<file path="config.mk">
export PLATFORM = ihp-sg13g2
export DESIGN_NAME = serial_subtractor
export DESIGN_NICKNAME = d
export VERILOG_FILES = /design/src/rtl/serial_sub_pkg.sv /design/src/rtl/serial_subtractor_fs.sv /design/src/rtl/serial_subtractor.sv
export SDC_FILE = /design/constraint.sdc
export NUM_CORES = 1
export LEC_CHECK = 0
export BUFFER_PORTS_ARGS = -buffer_cell sg13g2_buf_2
export CORE_MARGIN = 22
export CORE_UTILIZATION = 40
export DETAILED_ROUTE_END_ITERATION = 8
export GPL_ROUTABILITY_DRIVEN = 0
export PLACE_DENSITY_LB_ADDON = 0.25
export SYNTH_ARGS = -nofsm -noshare
export SYNTH_HDL_FRONTEND = slang
export SYNTH_SLANG_ARGS = --single-unit
export TNS_END_PERCENT = 20
</file>
<file path="constraint.sdc">
create_clock -name clk -period 1.15 [get_ports clk]
set_clock_uncertainty 0.1 [all_clocks]
set_input_delay 0.115 -clock clk [delete_from_list [all_inputs] [get_ports clk]]
set_output_delay 0.115 -clock clk [all_outputs]
set_load 0.1 [all_outputs]
</file>
<file path="src/rtl/serial_sub_pkg.sv">
// Shared types and helpers for the bit-serial subtractor.
package serial_sub_pkg;

    typedef enum logic [1:0] {IDLE, RUN, DONE} sub_state_t;

    // Bit counter width; the FSM leaves RUN at N-1, so $clog2(N) bits suffice.
    function automatic int cnt_w(input int n);
        return $clog2(n);
    endfunction

endpackage

</file>
<file path="src/rtl/serial_subtractor_fs.sv">
// One-bit full subtractor: two half-subtractors with their borrows OR-ed.
module full_subtractor (
    input  logic a,
    input  logic b,
    input  logic bin,
    output logic d,
    output logic bout
);

    logic hs1_d, hs1_b;
    logic hs2_b;

    // First stage subtracts b from a; second subtracts the incoming borrow.
    assign hs1_d = a ^ b;
    assign hs1_b = ~a & b;
    assign d     = hs1_d ^ bin;
    assign hs2_b = ~hs1_d & bin;
    assign bout  = hs1_b | hs2_b;

endmodule

</file>
<file path="src/rtl/serial_subtractor.sv">
// Bit-serial N-bit subtractor: operands stream LSB-first through one
// full-subtractor cell with a registered borrow, one bit per clock.
module serial_subtractor
    import serial_sub_pkg::*;
#(
    parameter int N = 8
) (
    input  logic         clk,
    input  logic         rst_n,
    input  logic         in_valid,
    output logic         in_ready,
    input  logic [N-1:0] a,
    input  logic [N-1:0] b,
    input  logic         bin,
    output logic         out_valid,
    input  logic         out_ready,
    output logic [N-1:0] diff,
    output logic         bout,
    output logic         busy
);

    localparam int CW = cnt_w(N);

    sub_state_t    state, next_state;
    logic [N-1:0]  a_sh, b_sh, diff_q;
    logic          brw, bout_q;
    logic [CW-1:0] cnt;
    logic          cell_d, cell_b;
    logic          last_bit;

    full_subtractor u_fs (
        .a    (a_sh[0]),
        .b    (b_sh[0]),
        .bin  (brw),
        .d    (cell_d),
        .bout (cell_b)
    );

    assign last_bit = (cnt == CW'(N - 1));

    always_comb begin
        next_state = state;
        unique case (state)
            IDLE:    if (in_valid)  next_state = RUN;
            RUN:     if (last_bit)  next_state = DONE;
            DONE:    if (out_ready) next_state = IDLE;
            default:                next_state = IDLE;
        endcase
    end

    always_ff @(posedge clk) begin
        if (!rst_n) begin
            state  <= IDLE;
            a_sh   <= '0;
            b_sh   <= '0;
            diff_q <= '0;
            brw    <= 1'b0;
            bout_q <= 1'b0;
            cnt    <= '0;
        end else begin
            state <= next_state;
            unique case (state)
                IDLE: begin
                    if (in_valid) begin
                        a_sh   <= a;
                        b_sh   <= b;
                        brw    <= bin;
                        cnt    <= '0;
                        diff_q <= '0;
                    end
                end
                RUN: begin
                    // Result bits enter at the MSB so bit 0 lands in place after N shifts.
                    diff_q <= {cell_d, diff_q[N-1:1]};
                    a_sh   <= {1'b0, a_sh[N-1:1]};
                    b_sh   <= {1'b0, b_sh[N-1:1]};
                    brw    <= cell_b;
                    cnt    <= cnt + CW'(1);
                    if (last_bit) bout_q <= cell_b;
                end
                default: ;
            endcase
        end
    end

    assign in_ready  = (state == IDLE);
    assign out_valid = (state == DONE);
    assign busy      = (state != IDLE);
    assign diff      = diff_q;
    assign bout      = bout_q;

endmodule

</file>
# Word level (Yosys, flattened, before mapping)
# Index checks and enable logic that the tools add are counted.
totals:
  regBits: 31
  wordCells: 41
classes:
  n_reduce_logical: 6
  bitwise: 7
  mux: 14
  eq_ne: 6
  n_addsub: 1
ops:
  columns: ["operator", "n"]
  rows:
  - ["8-bit one-hot mux with 2 select lines", 3]
  - ["8-bit two-way mux", 3]
  - ["2-bit two-way mux", 3]
  - ["2-bit one-hot mux with 3 select lines", 1]
  - ["3-bit one-hot mux with 2 select lines", 1]
  - ["2-bit != test, second input constant", 2]
  - ["2-bit AND reduction", 2]
  - ["2-bit nonzero test", 2]
  - ["3-bit by 1-bit adder with 3-bit output, second input constant", 1]
  - ["3-bit equality test, second input constant", 1]
  - ["3-bit two-way mux", 1]
  - ["3-bit AND reduction", 1]
  - ["1-bit bitwise AND", 2]
  - ["2-bit by 1-bit equality test with 1-bit output, second input constant", 1]
  - ["2-bit equality test, second input constant", 1]
  - ["2-bit logical NOT", 1]
  - ["2-bit by 1-bit != test with 1-bit output, second input constant", 1]
  - ["1-bit inverter", 2]
  - ["1-bit one-hot mux with 2 select lines", 1]
  - ["1-bit XOR", 2]
  - ["1-bit two-way mux", 1]
  - ["1-bit bitwise OR", 1]

# Longest topological paths before layout
# Gate-level depths: netlist (run 1).
logic_depth:
  ltp_word: 5
  mapped_depth: 7

# Modules after synthesis
# A second synthesis (run 1) with hierarchy kept.
unflattened:
  cells_unflattened: 164
  area_unflattened_um2: 2786.5
by_module_without_submodules:
  columns: ["mod", "n_inst", "area_per_inst_um2", "cells_per_inst", "seq_area_each_um2"]
  rows:
  - ["serial_subtractor", 1, 2733.9, 159, 1518.7]
  - ["full_subtractor", 1, 52.6, 5, 0.0]

# Worst setup path before layout (run 1)
# OpenSTA, ideal clock, no wires.
synth_timing:
  path_type: "register to output"
  startpoint: "register state[0]"
  endpoint: "output in_ready"
  t_arrival_ns: 1.362
  path_slack_ns: -0.427
  n_path_buf: 0
  stages_incl_launch_ff: 4
  path_cell_list: "dfrbpq_1 inv_1 nand2_1 inv_1"
synth_via:
  elab_chain_cells: 1
synth_rtl:
  columns: ["item", "line_no", "rtl"]
  rows:
  - ["start: declaration", "serial_subtractor.sv:24", "sub_state_t state, next_state;"]
  - ["start signal: assignment", "serial_subtractor.sv:61", "state <= next_state;"]
  - ["2-bit logical NOT", "serial_subtractor.sv:86", "assign in_ready = (state == IDLE);"]
  - ["end: declaration", "serial_subtractor.sv:11", "output logic in_ready,"]
# Every way passes these cells.

# Worst setup path in the final report (run 1)
# Same ends and word-level chain as after synthesis.

==> summary.txt, run 1 <==
Outcome
  • Status: completed

Timing
  • Post-route minimum period: 1.08 ns
  • Final Hold Vio Count: 0
  • Fin crit share: 93.9%
  • Rel. slew slack: 91.3%
  • Final setup viols: 0
  • Worst setup margin: 0.0702 ns
  • Final TNS setup: 0 ns
  • Final Max Tran Viols: 0
  • Max-fanout violation count: 0
  • Max Freq: 926 MHz
  • Unrepaired setup endpoints after global routing: false
  • Tightest Pin Transition: 0.217 ns

Synth
  • Syn Area/Cell: 17.3 um2
  • Simple-gate share of the synthesized area: 13.4%
  • Largest family of logic cells by synthesized area: compound AO/OA/AOI/OAI gates
  • Mux contribution to synthesized area: 1.90%
  • Post-Syn Instances: 165
  • Xor and xnor area share after synthesis: 1.01%
  • Register bit total from synthesis: 31
  • Compound-gate portion of the synthesized area: 21.6%
  • Post-synthesis sequential area ratio: 53.1%
  • Distinct cells, synth: 26
  • Cell Area, Synth: 2860 um2
  • YS warnings: 1

Floorplan
  • Initial Utilization: 40.7%
  • Io pins: 33
  • Die width: 129 um
  • Chip Height: 129 um
  • N_taps: 0
  • # rows: 22
  • Total core area: 7030 um2
  • Die area: 16500 um2

Power and ir drop
  • Pwr per Cell Area: 626 nW/um2
  • Sw Pwr: 423 uW
  • Combinational power share: 10.9%
  • Switching Share: 18.0%
  • Sequential power share: 66.0%
  • Cell leakage power: 222 nW
  • Int Pwr: 1.93 mW
  • Clock power share: 23.1%
  • Max VDD drop: 8170 uV

Global routing
  • Largest net degree at the start of global routing: 9
  • Vias in the first global route: 1364
  • GRT Overall Usage: 4.82%
  • Most Crowded Layer GR: Metal2
  • Metal4 GRT Util: 0%
  • Metal2 usage: 12.6%
  • GRT overflow: 0
  • Initial antenna violation count: 0
  • Grt Metal3 use: 7.34%
  • First-pass GRT wire length: 8420 um

Detailed routing
  • Final ANT Viol Nets: 0
  • Total number of vias: 1310
  • Drt total wl: 5390 um
  • Vias per cell: 5.00
  • DR DRC count: 0
  • Initial DRC count: 40
  • DRT Pass-1 Iters: 4
  • Avg WL per Cell: 20.6 um

Critical path
  • Worst-path fanout max: 7
  • CP Launch Type: register
  • Critical R2R Launch: state[0]
  • Start point of the critical path: state[0]
  • Reg2reg end: bout
  • WP data arrival: 0.86 ns
  • Flop2flop setup slack: 0.10 ns
  • Crit Path Class: register to output pin
  • Worst r2r path cells: 4
  • WP data required: 0.94 ns
  • Crit path capture type: output pin

Clocking
  • CTS Buf Count: 9
  • Sink Count: 31
  • H-tree depth: 3
  • Worst-Skew Late Latency: 0.23 ns
  • Clock-pin slew of the registers on the worst-case setup and hold paths: 0.04 ns
  • Clock buffer depth: 2
  • Root buf cell: buf_4
  • CTS tree: built

Finish
  • Share of cells above drive strength 1: 20.6%
  • Fin nets: 284
  • Area Overhead vs Synth: 31.4%
  • Number of diodes: 0
  • Layout fillers: 418

Job
  • # Max-Cap Violations: 0

Hold path
  • Hold path start: rst_n
  • Hold crit path type: primary input to register
  • Hold endpoint: b_sh[3]
  • Hold Path Depth: 3

Placement
  • Number of port buffers: 32
  • Post-DP HPWL: 4030 um
  • Dpl ws: 0.0658 ns
metrics by stage:
step	instance area, um2	total power, mW	hold WS, ns	cells	utilization, %
3_3_place_gp	3340	1.79	0.180	236	47.6
6_report	3760	2.35	0.00652	262	53.5
3_5_place_dp	3340	1.79	0.187	236	47.6
5_1_grt	3760	2.45	0.00533	262	53.5
2_1_floorplan	3080	1.73	0.104	195	-
4_1_cts	3750	2.37	0.00316	262	53.4
power groups by stage:
stage | clock, mW | combinational (mW) | sequential (mW)
global route | 0.612 | 0.281 | 1.56
detailed placement | 0 | 0.222 | 1.57
CTS | 0.560 | 0.258 | 1.55
finish | 0.543 | 0.257 | 1.55
floorplan | 0 | 0.157 | 1.57
global placement | 0 | 0.221 | 1.57
critical path: stages (launching register included):
cell,delay (ns)
dfrbpq_1,0.25
inv_2,0.08
nand2_1,0.11
inv_2,0.04
buf_4,0.16
final cells by class:
cell class / instances / area [um2] / share of cell area, %
sequential: 31 / 1520 / 40.4
multi-input combinational: 117 / 1090 / 28.9
timing repair buffer: 68 / 757 / 20.1
tie: 31 / 225 / 5.98
clock buffer: 9 / 131 / 3.47
inverter: 5 / 36.3 / 0.965
clock inverter: 1 / 5.44 / 0.145
metal layers:
metal	vias to the layer above	wire length, um	share of wire, %
Metal5	-	0	0
Metal3	6	2250	42
Metal4	0	39	0.72
Metal1	759	-	-
Metal2	545	3100	57
synthesized netlist by cell type:
library cell / n / area, um2
nor2b_1: 2 / 18.1
o21ai_1: 20 / 181
buf_8: 5 / 118
dfrbpq_1: 31 / 1520
and3_1: 1 / 12.7
buf_16: 1 / 45.4
buf_1: 1 / 7.26
tiehi: 1 / 7.26
a21o_1: 1 / 12.7
nand3_1: 2 / 18.1
inv_4: 1 / 10.9
nand2b_1: 1 / 9.07
a21oi_2: 1 / 14.5
and2_1: 1 / 9.07
buf_2: 2 / 18.1
buf_4: 2 / 29.0
xnor2_1: 2 / 29.0
nand4_1: 2 / 21.8
a21oi_1: 32 / 290
nor2_1: 17 / 123
nand2_1: 18 / 131
mux2_1: 3 / 54.4
a22oi_1: 11 / 119
inv_1: 4 / 21.8
nor2_2: 1 / 10.9
nand2b_2: 2 / 29.0
cells by family (layout without fill, tap and decap cells):
| group | Yosys count | in the layout |
|---|---|---|
| other | 1 | 31 |
| and+or+nand+nor | 47 | 47 |
| DFF | 31 | 31 |
| muxes | 3 | 3 |
| xor gates and xnor gates | 2 | 2 |
| AOI/OAI and AO/OA | 65 | 65 |
| buffers and inverters | 16 | 83 |
sequential cells by signal (all words and copies together), names as in the netlist:
name and cells:
b_sh 8, cnt 3, a_sh 8, state 2, bout 1, diff 8
brw 1
cells in the final DEF, fill, tap and decap left out, drive strengths merged:
cell / netlist / routed
buf: 11 / 61
a21oi: 33 / 33
tiehi: 1 / 31
dfrbpq: 31 / 31
o21ai: 20 / 20
nand2: 18 / 18
nor2: 18 / 18
dlygate4sd3: 0 / 16
a22oi: 11 / 11
inv: 5 / 6
mux2: 3 / 3
nand2b: 3 / 3
nand4: 2 / 2
nor2b: 2 / 2
nand3: 2 / 2
xnor2: 2 / 2
a21o: 1 / 1
and3: 1 / 1
and2: 1 / 1
worst max-delay path by stage:
| stage | slack, ns | to |
|---|---|---|
| after CTS | 0.01 | out_valid |
| after global placement | 0.1 | diff[0] |
| after detailed placement | 0.07 | a_sh[3] |
| after global routing | 0.02 | in_ready |
| after floorplan | -0.26 | state[1] |
| final | 0.07 | in_ready |
repair_timing:
action / in CTS / in global routing
hold endpoints to repair: 16 / 0
endpoints found under the setup margin: 2 / 11
hold buffers: 16 / 0
setup buffers: 0 / 0
resized for setup: 2 / 3
pin swaps: 0 / 0
No activity file was read; power rests on OpenSTA's default activity.
==> run 2: changes to the inputs <==
Settings changed: CORE_UTILIZATION 40 to 55.
==> run 2 against run 1 <==
Against the previous run:
- via count grew 13%
- clock power shrank 2%
- first-iteration DRC count grew 110%
- fmax grew 1.1%
- die area shrank 18%
- non-clock buffer count shrank 2
- sequential power is essentially flat
- sequential share of layout area grew 0.63 points
- wire length grew 2.9%
- cell area shrank 1.6%
- flip-flop and latch count is the same
- critical endpoint is now out_valid
==> summary.txt, run 2 (synthesis gave the netlist of run 1 again) <==
Hold path
  • Hold path start: bin (was rst_n)
  • Hold Path Depth: 3 (unchanged)
  • Hold endpoint: brw (was b_sh[3])
  • Hold crit path type: primary input to register (unchanged)

Placement
  • DP Cell Count: 231 (was 236)
  • Placed cell area: 3280 um2 (was 3340 um2)
  • Post-DP HPWL: 4090 um (was 4030 um)
  • Number of port buffers: 32 (unchanged)

Finish
  • Layout fillers: 210 (was 418)
  • Commonest non-fill, non-tap cells in the layout: buf_2 (34), a21oi_1 (32), dfrbpq_1 (31), tiehi (31), o21ai_1 (20) (was a21oi_1 (32), tiehi (31), buf_2 (31))
  • Fin nets: 282 (was 284)
  • Number of diodes: 0 (unchanged)
  • Share of cells above drive strength 1: 20.8% (was 20.6%)
  • Most common cell after layout, fill and taps aside: buf_2 (was a21oi_1)
  • Area Overhead vs Synth: 29.2% (was 31.4%)
  • Layout Cells excl Fill: 260 (was 262)
  • Post-route design area: 3700 um2 (was 3760 um2)

Power and ir drop
  • Cell leakage power: 101 nW (was 222 nW)
  • Overall power: 2.34 mW (was 2.35 mW)
  • Max VDD drop: 5570 uV (was 8170 uV)
  • Pwr per Cell Area: 631 nW/um2 (was 626 nW/um2)

Critical path
  • Worst r2r path cells: 5 (was 4)
  • Critical R2R Launch: state[1] (was state[0])
  • Flop2flop setup slack: 0.09 ns (was 0.10 ns)
  • CP Buf/Inv Count: 2 (was 3)
  • Reg2reg end: a_sh[3] (was bout)
  • CP max stage cell: dfrbpq_1 (unchanged)
  • WP data required: 0.94 ns (about the same)
  • Crit path capture type: output pin (unchanged)
  • CP Launch Type: register (unchanged)
  • CP Cell Sequence: inv_4, nor2_1, buf_4 (was inv_2, nand2_1, inv_2, buf_4)
  • Top delay family on crit path: flip-flops (was buffers and inverters)
  • Crit Path Class: register to output pin (unchanged)
  • Slowest stage delay, CP: 0.27 ns (was 0.25 ns)
  • WP data arrival: 0.85 ns (was 0.86 ns)
  • Worst-path fanout max: 6 (was 7)

Timing
  • Rel. slew slack: 91.3% (about the same)
  • Final Hold Vio Count: 0 (unchanged)
  • Max-fanout violation count: 0 (unchanged)
  • Final Max Tran Viols: 0 (unchanged)
  • Fin crit share: 92.9% (was 93.9%)
  • Max Freq: 936 MHz (was 926 MHz)
  • Final setup viols: 0 (unchanged)
  • Tightest Pin Transition: 0.219 ns (was 0.217 ns)
  • Post-route minimum period: 1.07 ns (was 1.08 ns)
  • Unrepaired setup endpoints after global routing: false (unchanged)
  • Hold Slack: 0.0119 ns (was 0.00652 ns)

Detailed routing
  • Initial DRC count: 85 (was 40)
  • Vias per cell: 5.70 (was 5.00)
  • Total number of vias: 1483 (was 1310)
  • Avg WL per Cell: 21.3 um (was 20.6 um)
  • Drt total wl: 5550 um (was 5390 um)
  • DR DRC count: 0 (unchanged)
  • Final ANT Viol Nets: 0 (unchanged)
  • DRT Pass-1 Iters: 5 (was 4)

Floorplan
  • N_taps: 0 (unchanged)
  • # rows: 18 (was 22)
  • Die width: 116 um (was 129 um)
  • Total core area: 4900 um2 (was 7030 um2)
  • Io pins: 33 (unchanged)
  • Chip Height: 116 um (was 129 um)
  • Die area: 13500 um2 (was 16500 um2)
  • Initial Utilization: 58.4% (was 40.7%)

Clocking
  • Worst-Skew Late Latency: 0.21 ns (was 0.23 ns)
  • Clock-pin slew of the registers on the worst-case setup and hold paths: 0.04 ns (about the same)
  • CTS Buf Count: 9 (unchanged)
  • CTS tree: built (unchanged)
  • Clock buffer depth: 2 (unchanged)
  • Root buf cell: buf_4 (unchanged)
  • H-tree depth: 3 (unchanged)
  • Sink Count: 31 (unchanged)

Job
  • # Max-Cap Violations: 0 (unchanged)

Global routing
  • GRT overflow: 0 (unchanged)
  • First-pass GRT wire length: 8610 um (was 8420 um)
  • Initial antenna violation count: 0 (unchanged)
  • Vias in the first global route: 1490 (was 1364)
  • Largest net degree at the start of global routing: 9 (unchanged)
  • GRT Overall Usage: 5.73% (was 4.82%)

Outcome
  • Status: completed (unchanged)
-- run 2: cell count changes in the layout (fill, tap and decap cells not counted) --
cell | previous run | this run
dfrbpq_1 | 30 | 31
buf_2 | 31 | 34
buf_8 | 2 | 0
buf_1 | 15 | 14
dfrbpq_2 | 1 | 0
dlygate4sd3_1 | 16 | 14
-- run 2: per-layer routing --
| metal | routed length [um] | global-route usage [%] | part of all wire (%) | vias up |
|---|---|---|---|---|
| Metal2 | 2810 | 14.7 | 51 | 664 |
| Metal4 | 297 | 0 | 5.4 | 0 |
| Metal3 | 2440 | 8.95 | 44 | 61 |
| Metal5 | 0 | 0 | 0 | - |
| Metal1 | - | - | - | 758 |
-- run 2: final cells by class --
type / instances / area, um2 / share of cell area (%)
sequential: 31 / 1520 / 41.1
clock buffer: 9 / 131 / 3.53
timing repair buffer: 66 / 697 / 18.8
tie: 31 / 225 / 6.08
multi-input combinational: 117 / 1090 / 29.3
clock inverter: 1 / 5.44 / 0.147
inverter: 5 / 36.3 / 0.981
-- run 2: tightest hold or removal path, stage by stage --
cell,delay [ns]
buf_2,0.06
a21oi_1,0.07
o21ai_1,0.05
-- run 2: worst max path at each step --
stage                     startpoint   endpoint  slack (ns)  cells past startpoint
after floorplan             state[1]   state[1]       -0.26                      5
after global placement      state[0]    diff[0]        0.09                      5
after detailed placement    state[0]    diff[6]        0.03                      5
after CTS                   state[0]    diff[6]       0.008                      5
after global routing        state[1]  out_valid        0.01                      3
final                       state[1]  out_valid        0.08                      3
-- run 2: through the flow --
step	worst slack [ns]	TNS [ns]	utilization (%)
finish	0.0817	0	75.5
global route	0.0148	0	75.5
global placement	0.0868	0	66.9
CTS	0.00781	0	74.3
detailed placement	0.0314	0	66.9
floorplan	-0.262	-0.530	-
-- run 2: power breakdown --
part | internal [mW] | switching (mW)
Combinational | 0.108 | 0.142
Sequential | 1.52 | 0.0301
Clock | 0.288 | 0.242
-- run 2: repair_timing --
item	in CTS	in global routing
endpoints found under the hold margin	14	0
resized for setup	0	5
hold buffers	14	0
setup endpoints to repair	0	19
setup buffers	0	5
